--- config.mk ---
export PLATFORM = ihp-sg13g2
export DESIGN_NAME = ppu_fetch_arbiter
export DESIGN_NICKNAME = d
export VERILOG_FILES = /design/src/rtl/ppu_fetch_arbiter.sv
export SDC_FILE = /design/constraint.sdc
export NUM_CORES = 1
export LEC_CHECK = 0
export BUFFER_PORTS_ARGS = -buffer_cell sg13g2_buf_2
export CORE_MARGIN = 20
export CORE_UTILIZATION = 45
export DETAILED_ROUTE_END_ITERATION = 10
export GPL_TIMING_DRIVEN = 0
export MAX_ROUTING_LAYER = Metal4
export PLACE_DENSITY = 0.8
export RECOVER_POWER = 25
export SLEW_MARGIN = 10
export SYNTH_ARGS = -nofsm -noshare
export SYNTH_HDL_FRONTEND = slang
export SYNTH_SLANG_ARGS = --single-unit
--- constraint.sdc ---
create_clock -name clk_in -period 1 [get_ports clk_in]
set_input_delay 0.05 -clock clk_in [delete_from_list [all_inputs] [get_ports clk_in]]
set_output_delay 0.05 -clock clk_in [all_outputs]
set_load 0.005 [all_outputs]
--- src/rtl/ppu_fetch_arbiter.sv ---
// PPU fetch arbiter: shares one VRAM/OAM read port between the background
// and sprite fetchers. Sprite requests win; one transaction is outstanding
// at a time and a granted transaction is aborted after TIMEOUT T-cycles.
module ppu_fetch_arbiter #(
   parameter int unsigned TIMEOUT = 8
) (
   input  logic        clk_in,
   input  logic        rst_in,
   input  logic        tclk_in,
   input  logic [15:0] bg_addr_in,
   input  logic        bg_req_in,
   output logic        bg_data_valid_out,
   input  logic [15:0] spr_addr_in,
   input  logic        spr_req_in,
   output logic        spr_data_valid_out,
   input  logic        spr_hit_in,
   output logic        bg_pause_out,
   output logic [15:0] addr_out,
   output logic        addr_valid_out,
   input  logic        data_valid_in,
   output logic [1:0]  owner_out,
   output logic        timeout_out
);

   localparam int unsigned CntW = $clog2(TIMEOUT + 1);

   typedef enum logic [1:0] {
      StIdle    = 2'd0,
      StBgWait  = 2'd1,
      StSprWait = 2'd2
   } state_e;

   state_e            state_q, state_d;
   logic [CntW-1:0]   cnt_q, cnt_d;
   logic [15:0]       addr_q, addr_d;
   logic              addr_valid_q, addr_valid_d;
   logic              timeout_q, timeout_d;
   logic              in_wait;

   assign in_wait = (state_q == StBgWait) || (state_q == StSprWait);

   // State and registered outputs; reset overrides every other event.
   always_ff @(posedge clk_in) begin
      if (rst_in) begin
         state_q      <= StIdle;
         cnt_q        <= '0;
         addr_q       <= 16'h0000;
         addr_valid_q <= 1'b0;
         timeout_q    <= 1'b0;
      end else begin
         state_q      <= state_d;
         cnt_q        <= cnt_d;
         addr_q       <= addr_d;
         addr_valid_q <= addr_valid_d;
         timeout_q    <= timeout_d;
      end
   end

   // Grant selection, data return and timeout handling.
   always_comb begin
      state_d      = state_q;
      cnt_d        = cnt_q;
      addr_d       = addr_q;
      addr_valid_d = 1'b0;
      timeout_d    = 1'b0;
      unique case (state_q)
         StIdle: begin
            if (tclk_in && spr_req_in) begin
               state_d      = StSprWait;
               addr_d       = spr_addr_in;
               addr_valid_d = 1'b1;
               cnt_d        = '0;
            end else if (tclk_in && bg_req_in && !spr_hit_in) begin
               state_d      = StBgWait;
               addr_d       = bg_addr_in;
               addr_valid_d = 1'b1;
               cnt_d        = '0;
            end
         end
         StBgWait, StSprWait: begin
            // Data wins over a coincident timeout.
            if (data_valid_in) begin
               state_d = StIdle;
            end else if (tclk_in) begin
               if (cnt_q == CntW'(TIMEOUT - 1)) begin
                  state_d   = StIdle;
                  timeout_d = 1'b1;
                  cnt_d     = CntW'(TIMEOUT);
               end else begin
                  cnt_d = cnt_q + CntW'(1);
               end
            end
         end
         default: state_d = StIdle;
      endcase
   end

   // Combinational outputs; gated by reset so the reset cycle shows no owner.
   always_comb begin
      bg_data_valid_out  = 1'b0;
      spr_data_valid_out = 1'b0;
      owner_out          = 2'b00;
      if (!rst_in) begin
         bg_data_valid_out  = (state_q == StBgWait) && data_valid_in;
         spr_data_valid_out = (state_q == StSprWait) && data_valid_in;
         if (state_q == StBgWait) begin
            owner_out = 2'b01;
         end else if (state_q == StSprWait) begin
            owner_out = 2'b10;
         end
      end
      bg_pause_out = spr_hit_in || (state_q == StSprWait);
   end

   assign addr_out       = addr_q;
   assign addr_valid_out = addr_valid_q;
   assign timeout_out    = timeout_q;

   logic unused_in_wait;
   assign unused_in_wait = in_wait;

endmodule

Yosys cells after proc, flatten, opt, wreduce, memory -nomap -nowiden
Index checks and enable logic that the tools add are counted.
{"block": "totals", "reg_bits": 24, "inputBits": 39, "out_inout_bits": 23, "elab_cells": 55}
{"block": "op_classes", "n_addsub": 1, "eq_ne": 8, "mux": 22, "bitwise_logic": 3, "n_reduce_logical": 16}
{"op": "16-bit 2-to-1 mux", "count": 2}
{"op": "4-bit 2-to-1 mux", "count": 5}
{"op": "2-bit 2-to-1 mux", "count": 8}
{"op": "3-bit != test (second input constant)", "count": 3}
{"op": "4-bit one-hot mux with 2 select lines", "count": 1}
{"op": "1-bit logical AND", "count": 5}
{"op": "1-bit 2-to-1 mux", "count": 5}
{"op": "4-bit by 1-bit adder with 4-bit output (second input constant)", "count": 1}
{"op": "4-bit by 3-bit == test with 1-bit output (second input constant)", "count": 1}
{"op": "2-bit != test (second input constant)", "count": 2}
{"op": "2-bit one-hot mux with 2 select lines", "count": 1}
{"op": "4-bit AND reduction", "count": 1}
{"op": "2-bit nonzero test", "count": 2}
{"op": "2-bit OR reduction", "count": 2}
{"op": "4-bit OR reduction", "count": 1}
{"op": "1-bit inverter", "count": 3}
{"op": "3-bit AND reduction", "count": 1}
{"op": "2-bit by 1-bit == test with 1-bit output (second input constant)", "count": 1}
{"op": "2-bit == test (second input constant)", "count": 1}
{"op": "2-bit zero test", "count": 1}
{"op": "2-bit AND reduction", "count": 1}
{"op": "1-bit zero test", "count": 1}
{"op": "1-bit logical OR", "count": 1}

Longest topological paths before layout
Gate-level depths: netlist (run 1).
{"block": "logic_depth", "ltp_word": 5, "mapped_depth": 6, "depth_no_buf": 4}

Least setup slack after synthesis (run 1)
Ideal clock, no wire load.
{"block": "synth_timing", "kind": "register to register", "startpoint": "register state_q[0]", "endpoint": "register addr_q[10], in the netlist addr_out[10]", "setup_ns": 0.120, "t_arrival_ns": 0.759, "required_time_ns": 0.880, "slack_ns": 0.121, "path_stages_with_launch": 7, "path_buffers": 2, "synth_period_minus_slack_ns": 0.879, "path_cell_list": "dfrbpq_1 -> nand2b_1 -> or2_2 -> buf_8 -> buf_8 -> nor3_1 -> nor3_1"}
{"block": "synth_between", "elab_chain_cells": 2}
{"item": "start: declaration", "line_no": "33", "source": "state_e state_q, state_d;"}
{"item": "start signal: assignment", "line_no": "45", "source": "state_q <= StIdle;"}
{"item": "start signal: assignment", "line_no": "51", "source": "state_q <= state_d;"}
{"item": "2-bit zero test", "line_no": "66", "source": "unique case (state_q)"}
{"item": "2-bit AND reduction (no line)"}
{"item": "end signal: assignment", "line_no": "53", "source": "addr_q <= addr_d;"}
{"item": "end: declaration", "line_no": "35", "source": "logic [15:0] addr_q, addr_d;"}
Every way passes these cells.
A chain may end at the register's enable or synchronous reset.

Final worst setup path (run 1)
{"block": "layout_timing", "startpoint": "register state_q[0]", "endpoint": "register addr_q[8], in the netlist addr_out[8]"}
Same word-level chain as after synthesis.

==> results.cfg, run 1 <==
[clock_tree]
root_buffer = buf_4
clock_latency_ns = 0.19
clk_pin_slew_ns = 0.05
cts_sinks = 24
cts_tree = built
max-clock-path-buffers = 2
htree_levels = 2
cts-buffers-inserted = 5

[route]
routed-wl-metal4_um = 139
num_vias = 1444
wl_metal3_um = 2810
wl_metal2_um = 3500
vias_per_cell = 5.35
wl_per_cell_um = 23.9
drtAntennaViolNets = 0
drt_iter0_drc = 61
route.detailed.drc = 0
drt_pass1_iterations = 4
wirelength_um = 6450

[floorplanning]
die_w_um = 117
io_pins = 62
taps = 0
start_util_pct = 48.6
core_um2 = 5550
dieArea_um2 = 13800
die_h_um = 117
num_rows = 19

[logic_synthesis]
yosys_register_bits = 24
syn_inst = 157
syn-mean-instance-area_um2 = 17.2
synth_top_area_share_pct = 43.5
yosysUniqueCellTypes = 26
synth_largest_area_cell = dfrbpq_1
yosysSeqAreaShare_pct = 43.5
synth_ff_type = dfrbpq_1
synth_area_um2 = 2700
yosysWarningCount = 1
synth_area_leaders = dfrbpq_1, nor3_1, buf_8, mux2_2, a21oi_1

[worst_setup_path]
cp-end-kind = flop
required_ns = 1.06
max_stage_delay_ns = 0.20
crit_chain = nand2b_2 -> buf_2 -> nor2_2 -> buf_8 -> buf_16 -> a21oi_1 -> nor3_1
crit_fanout = 8
worstSetupPathType = flop to flop
start_kind = flop
path_buf_inv = 3
slowest_stage = dfrbpq_2
cpLargestDelayFamily = simple AND/OR/NAND/NOR gates
cp.arrival_ns = 1.05

[global_route]
grt_usage_pct = 8.85
overflow = 0
grt_pass1_vias = 1466
grt_max_degree = 9
antenna_found_initial = 0
grt_pass1_wl_um = 9690

[placement]
post-dp-hpwl_um = 4850
gp_congestion = 0.719
io_buffers = 60

[hold_path]
min_path_type = input pin to flop

[sta]
worstMarginPinSlew_ns = 0.247
hold_viol_final = 0
period_minus_slack_ns = 0.990
whs_ns = 0.0380
slew_viol_final = 0
maxSlewHeadroom_pct = 90.2
clock-skew-final_ns = 0.00533
setup_viol = 0
setup_tns_ns = 0
fmax_ghz = 1.01
drv_fanout = 0
period_share_pct = 99.0

[cells_and_area]
fin_nets = 311
n_antenna_cell = 0
utilization_pct = 68.8
area_delta_synth_final_pct = 41.5
layout-drive-gt1-share_pct = 37.8

[run]
drv_cap = 0

[pwr]
power_density_nw_per_um2 = 573
ir_drop_mv = 2.94
p_leak_nw = 133

[run_status]
status = finished clean
-- cell usage in the layout (no fill, tap or decap) --
cell / Yosys / routed
nand4_1: 1 / 1
a21oi_2: 0 / 3
or2_1: 2 / 2
mux2_2: 10 / 10
and2_1: 5 / 5
nand2b_1: 9 / 8
buf_2: 0 / 52
nor3_1: 36 / 27
nor2_1: 6 / 5
a22oi_1: 1 / 1
o21ai_1: 5 / 5
or2_2: 1 / 1
nand2b_2: 0 / 1
a21o_2: 0 / 1
and3_1: 1 / 1
a21oi_1: 20 / 17
dfrbpq_2: 0 / 1
buf_1: 0 / 31
buf_8: 9 / 10
dfrbpq_1: 24 / 23
and4_1: 1 / 1
nand2_1: 2 / 2
xnor2_1: 1 / 1
mux2_1: 6 / 6
nor3_2: 0 / 9
nand3b_1: 1 / 1
nor2_2: 2 / 3
tiehi: 1 / 24
inv_1: 3 / 3
buf_4: 3 / 8
buf_16: 0 / 1
nor2b_1: 4 / 4
nor4_2: 0 / 2
-- flip-flops by register name (all words and copies together) (netlist names) --
name            count
state_q             2
cnt_q               4
addr_out           16
timeout_out         1
addr_valid_out      1
-- through the flow --
| step | area [µm²] | total power, mW | setup WS (ns) | cells |
|---|---|---|---|---|
| floorplan | 2870 | 1.61 | 0.121 | 180 |
| CTS | 3680 | 2.16 | 0.00601 | 263 |
| finish | 3820 | 2.19 | 0.0105 | 270 |
| global route | 3820 | 2.27 | -0.0200 | 270 |
| global placement | 3410 | 1.75 | 0.0151 | 240 |
| detailed placement | 3470 | 1.76 | -0.222 | 248 |
-- synthesized netlist by cell type (2+ instances only) --
master / count
a21oi_1: 20
and2_1: 5
buf_4: 3
buf_8: 9
dfrbpq_1: 24
inv_1: 3
mux2_1: 6
mux2_2: 10
nand2_1: 2
nand2b_1: 9
nor2_1: 6
nor2_2: 2
nor2b_1: 4
nor3_1: 36
nor4_1: 2
o21ai_1: 5
or2_1: 2
-- power breakdown --
part / total (mW) / internal, mW / switching, mW
clock network: 0.389 / 0.184 / 0.204
registers: 1.39 / 1.37 / 0.0201
logic: 0.414 / 0.230 / 0.184
total: 2.19 / 1.78 / 0.408
-- path summary, 6_finish.rpt --
check                                   start      endpoint  slack, ns  depth (start not counted)
worst max-delay path               state_q[0]   addr_out[8]       0.01                          7
worst min-delay path            data_valid_in   timeout_out       0.04                          2
worst max register to register     state_q[0]   addr_out[8]       0.01                          7
worst min register to register   addr_out[12]  addr_out[12]       0.28                          2
-- logic make-up (layout without fill, tap and decap cells) --
family	count (synthesis)	count (layout)	synth area share (%)
muxes	16	16	11.4
other	1	24	0.269
and+or+nand+nor	73	73	24.9
xor gates and xnor gates	1	1	0.538
DFF	24	24	43.5
AOI/OAI and AO/OA	27	27	9.27
buffers and inverters	15	105	10.1
-- area by class of cell --
class	instances	area [µm²]
flip-flops and latches	24	1180
tie cells	24	174
fillers	281	1730
multi-input cells	117	1360
plain buffers	11	232
clock buffers	5	72.6
inverters	3	16.3
repair buffers	86	789
-- worst register-to-register path: stages, from the launching register on --
cell	delay [ns]
dfrbpq_2	0.20
nand2b_2	0.12
buf_2	0.10
nor2_2	0.10
buf_8	0.11
buf_16	0.07
a21oi_1	0.06
nor3_1	0.10
-- what timing repair did --
item                       4_1_cts  5_1_grt
cloned                           0        0
pin swaps                        1       16
gates resized for setup         12       18
hold buffers                     0        0
setup endpoints to repair       10       20
setup buffers                   10       13
-- layer usage --
| layer | up-vias | track usage (%) | part of all wire (%) |
|---|---|---|---|
| Metal5 | - | - | 0 |
| Metal4 | 0 | 0 | 2.2 |
| Metal3 | 27 | 9.92 | 44 |
| Metal2 | 639 | 16.3 | 54 |
| Metal1 | 778 | - | - |
Power figures use the tool's default switching activity.
==> run 2, diff against run 1 <==
CTS_BUF_LIST = sg13g2_buf_2   (was unset)
MAX_ROUTING_LAYER = unset   (was Metal4)
==> run 2 against run 1 <==
  * Final cell count stayed put
  * First-iteration DRC count is 15% higher
  * Maximum frequency is 1.5% higher
  * Flip-flop and latch count stayed put
  * Routed wire length is 1.2% lower
  * Worst setup slack better by 0.015 ns
  * Critical path depth is 2 lower
  * Largest cell class unchanged
==> results.cfg, run 2 (synthesized netlist as in run 1, its figures left out) <==
[sta]
drv_fanout = 0
finalWorstSetupSlack_ns = 0.0254
setup_tns_ns = 0
period_share_pct = 97.5
maxSlewHeadroom_pct = 90.4
clock-skew-final_ns = 0.00571
setup_viol = 0
period_minus_slack_ns = 0.975
slew_viol_final = 0
rsz0062_at_grt = true
worstMarginPinSlew_ns = 0.240
whs_ns = 0.0283
fmax_ghz = 1.03
hold_viol_final = 0

[cells_and_area]
n_antenna_cell = 0
fin_nets = 311
final_cell_mix = buf_2, buf_1, nor3_1, tiehi, dfrbpq_1
largest_reg_flops = 16
final_common_cell = buf_2
fill_cells = 287
area_delta_synth_final_pct = 39.3
layout-drive-gt1-share_pct = 37.8

[global_route]
overflow = 0
grt_usage_pct = 6.30
antenna_found_initial = 0
grt_max_degree = 9
grt_pass1_wl_um = 9520
grt_pass1_vias = 1450

[clock_tree]
htree_levels = 2
cts_sinks = 24
root_buffer = buf_2
clk_pin_slew_ns = 0.07
cts_tree = built
cts-buffers-inserted = 5
clock_latency_ns = 0.20
max-clock-path-buffers = 2

[pwr]
p_leak_nw = 135
power.share.switching_pct = 18.9
ir_drop_mv = 4.80
power_density_nw_per_um2 = 551
internal_power_mw = 1.68
power_frac_comb_pct = 19.4
p_seq_share_pct = 66.5
pwr-share-clk_pct = 14.1
switchingPower_uw = 391

[placement]
io_buffers = 60
pre_cts_ws_ns = -0.222
gp_congestion = 0.573
post-dp-hpwl_um = 4850

[worst_setup_path]
cp-end-kind = flop
required_ns = 1.07
cp.arrival_ns = 1.05
worstSetupPathType = flop to flop
start_kind = flop
crit_fanout = 5

[route]
wirelength_um = 6370
drt_pass1_iterations = 4
vias_per_cell = 5.33
route.detailed.drc = 0
wl_per_cell_um = 23.6
drtAntennaViolNets = 0
drt_iter0_drc = 70
num_vias = 1438

[floorplanning]
num_rows = 19
die_h_um = 117
dieArea_um2 = 13800
io_pins = 62
start_util_pct = 48.6
core_um2 = 5550
die_w_um = 117
taps = 0

[run]
drv_cap = 0

[run_status]
status = finished clean

[hold_path]
min_path_type = input pin to flop
[run 2: worst paths after layout]
| check | start | end | slack (ns) | cells after the start |
|---|---|---|---|---|
| hold reg to reg | addr_out[12] | addr_out[12] | 0.30 | 2 |
| hold / removal | data_valid_in | timeout_out | 0.03 | 2 |
| setup reg to reg | state_q[0] | cnt_q[0] | 0.03 | 5 |
| setup / recovery | state_q[0] | cnt_q[0] | 0.03 | 5 |
[run 2: power by group through the flow]
stage,combinational [mW],sequential (mW),clock (mW)
after floorplan,0.215,1.40,0
after global placement,0.346,1.40,0
after detailed placement,0.359,1.40,0
after CTS,0.379,1.38,0.303
after global routing,0.439,1.38,0.336
final,0.402,1.38,0.292
[run 2: routing by layer]
layer   track usage (%)  wire (µm)  vias up  share of wire, %
Metal5                0          0        -                 0
Metal4                0        168        0               2.6
Metal2             16.0       3430      631                54
Metal3             9.95       2770       32                44
Metal1                -          -      775                 -
[run 2: per-stage QoR]
step                      util (%)  instances  instance area (µm²)  power [mW]
final                         67.8        270                 3760        2.07
after floorplan                  -        180                 2870        1.61
after global placement        61.5        240                 3410        1.75
after detailed placement      62.5        248                 3470        1.76
after CTS                     65.5        262                 3640        2.06
after global routing          67.8        270                 3760        2.15
[run 2: critical path, cell delays in order, from the launching register on]
cell	delay, ns
dfrbpq_2	0.21
buf_2	0.10
xnor2_1	0.18
nor2_2	0.09
a21o_2	0.17
o21ai_1	0.10
[run 2: layout make-up]
class                   instances  area [µm²]  area share [%]
multi-input cells             117        1360            36.0
flip-flops and latches         24        1180            31.3
repair buffers                 86         760            20.2
plain buffers                  11         232            6.17
tie cells                      24         174            4.63
clock buffers                   5        45.4            1.21
inverters                       3        16.3           0.434
[run 2: repair_timing]
action,in CTS,in global routing
pin swaps,2,13
setup buffers,9,13
hold buffers,0,0
endpoints found under the setup margin,11,21
cloned,0,0
gates resized for setup,11,15
==> run 3, diff against run 2 <==
PLACE_DENSITY = 0.83   (was 0.8)
clock period = 0.8 ns   (was 1 ns; I/O delays follow)
==> run 3 against run 2 <==
  * The run now ends with negative setup slack unresolved
  * Sequential share of layout area fell by 2.2 points
  * Utilization rose by 5.5 points
  * Clock skew fell by 0.0019 ns
  * Power rose by 33%
  * Cell area rose by 8.1%
  * Via count rose by 6.6%
  * Combinational power rose by 43%
  * Register-to-register slack got worse by 0.19 ns
  * Flip-flop and latch count did not move
  * Worst setup slack got worse by 0.19 ns
  * Critical path depth did not move
  * Clock power rose by 58%
  * Critical endpoint is now cnt_q[1]
==> results.cfg, run 3 (synthesized netlist as in run 1, its figures left out) <==
[worst_setup_path]
required_ns = 0.88
crit_chain = buf_8 -> xnor2_1 -> nor2_2 -> a21o_2 -> o21ai_1
crit_fanout = 7
slowest_stage = dfrbpq_1
cpLargestDelayFamily = compound AO/OA/AOI/OAI gates
start_kind = flop
path_buf_inv = 1
cp.arrival_ns = 1.05
worstSetupPathType = flop to flop
max_stage_delay_ns = 0.21
cp-end-kind = flop

[sta]
finalWorstSetupSlack_ns = -0.170
period_minus_slack_ns = 0.970
setup_tns_ns = -2.91
fmax_ghz = 1.03
slew_viol_final = 0
whs_ns = 0.0334
hold_viol_final = 0
drv_fanout = 0
rsz0062_at_grt = true
maxSlewHeadroom_pct = 89.5
setup_viol = 28
period_share_pct = 121
clock-skew-final_ns = 0.00381
worstMarginPinSlew_ns = 0.263

[cells_and_area]
final_cell_mix = buf_2, tiehi, nor3_2, buf_1, dfrbpq_1
n_antenna_cell = 0
layout-drive-gt1-share_pct = 49.5
finalNonFillerCells = 277
fin_area_um2 = 4060
fin_nets = 315
final_common_cell = buf_2
largest_reg_flops = 16
area_delta_synth_final_pct = 50.5

[global_route]
grt_pass1_wl_um = 10100
grt_usage_pct = 6.69
grt_pass1_vias = 1501
antenna_found_initial = 0
grt_max_degree = 9
overflow = 0

[route]
wirelength_um = 7020
wl_per_cell_um = 25.3
drtAntennaViolNets = 0
drt_pass1_iterations = 4
drt_iter0_drc = 84
vias_per_cell = 5.53
num_vias = 1533
route.detailed.drc = 0

[placement]
io_buffers = 60
place_inst = 248
post-dp-hpwl_um = 4940
placed_area_um2 = 3560
gp_congestion = 0.571

[clock_tree]
htree_levels = 2
clk_pin_slew_ns = 0.07
max-clock-path-buffers = 2
cts-buffers-inserted = 5
root_buffer = buf_2
cts_sinks = 24
cts_tree = built
clock_latency_ns = 0.21

[pwr]
ir_drop_mv = 7.76
p_seq_share_pct = 62.4
internal_power_mw = 2.21
power_frac_comb_pct = 20.9
pwr-share-clk_pct = 16.7
p_leak_nw = 131
power_density_nw_per_um2 = 679
switchingPower_uw = 545
power_mw = 2.76
power.share.switching_pct = 19.8

[floorplanning]
io_pins = 62
taps = 0
num_rows = 19
die_w_um = 117
die_h_um = 117
core_um2 = 5550
dieArea_um2 = 13800
start_util_pct = 48.6

[run]
drv_cap = 0

[hold_path]
min_path_type = input pin to flop

[run_status]
status = complete, but fails checks
violations = negative setup slack
## run 3: changes by cell type in the layout (fill, tap and decap cells not counted)
| cell | previous run | this run |
|---|---|---|
| nor3_2 | 10 | 22 |
| buf_16 | 0 | 3 |
| dfrbpq_1 | 23 | 20 |
| buf_1 | 30 | 21 |
| buf_2 | 58 | 70 |
| nor3_1 | 26 | 14 |
| buf_4 | 4 | 5 |
| dlygate4sd3_1 | 0 | 1 |
| a21oi_2 | 1 | 4 |
| a21oi_1 | 19 | 16 |
| nor2_2 | 3 | 5 |
| nor2_1 | 5 | 3 |
| buf_8 | 10 | 9 |
| dfrbpq_2 | 1 | 4 |
## run 3: power by group through the flow
stage	sequential, mW	combinational (mW)	clock (mW)
finish	1.72	0.576	0.462
global route	1.72	0.620	0.516
floorplan	1.75	0.291	0
global placement	1.75	0.454	0
detailed placement	1.75	0.474	0
CTS	1.72	0.552	0.474
## run 3: what timing repair did
action,CTS,global route
hold endpoints to repair,1,0
hold buffers,1,0
pin swaps,9,11
endpoints found under the setup margin,25,29
resized for setup,24,20
cloned,0,0
setup buffers,16,6
## run 3: final cells by class
cell class,count,area [µm²]
Buffer,11,254
Clock buffer,8,72.6
Fill cell,231,1490
Inverter,3,16.3
Multi-Input combinational cell,117,1470
Sequential cell,24,1180
Tie cell,24,174
Timing Repair Buffer,90,898
## run 3: path summary, 6_finish.rpt
path                      from           end  slack (ns)  cells after the start
setup / recovery    state_q[1]      cnt_q[1]       -0.17                      5
hold / removal      spr_hit_in    state_q[0]        0.03                      4
setup reg to reg    state_q[1]      cnt_q[1]       -0.17                      5
hold reg to reg   addr_out[12]  addr_out[12]        0.30                      2
## run 3: metal layers
layer | GRT usage, % | vias to the layer above | wire [µm]
Metal1 | - | 787 | -
Metal2 | 17.9 | 683 | 3780
Metal3 | 9.85 | 63 | 2910
Metal4 | 0 | 0 | 333
Metal5 | 0 | - | 0
## run 3: tightest hold or removal path: cells and delay by family
| family | cells | cell delay [ns] |
|---|---|---|
| buffers and inverters | 1 | 0.07 |
| and+or+nand+nor | 2 | 0.07 |
| AOI/OAI and AO/OA | 1 | 0.04 |
## run 3: per-stage QoR
stage	util [%]	setup WS, ns
after floorplan	-	-0.0294
after global placement	63.1	-0.153
after detailed placement	64.2	-0.341
after CTS	71.4	-0.150
after global routing	73.2	-0.202
final	73.2	-0.170
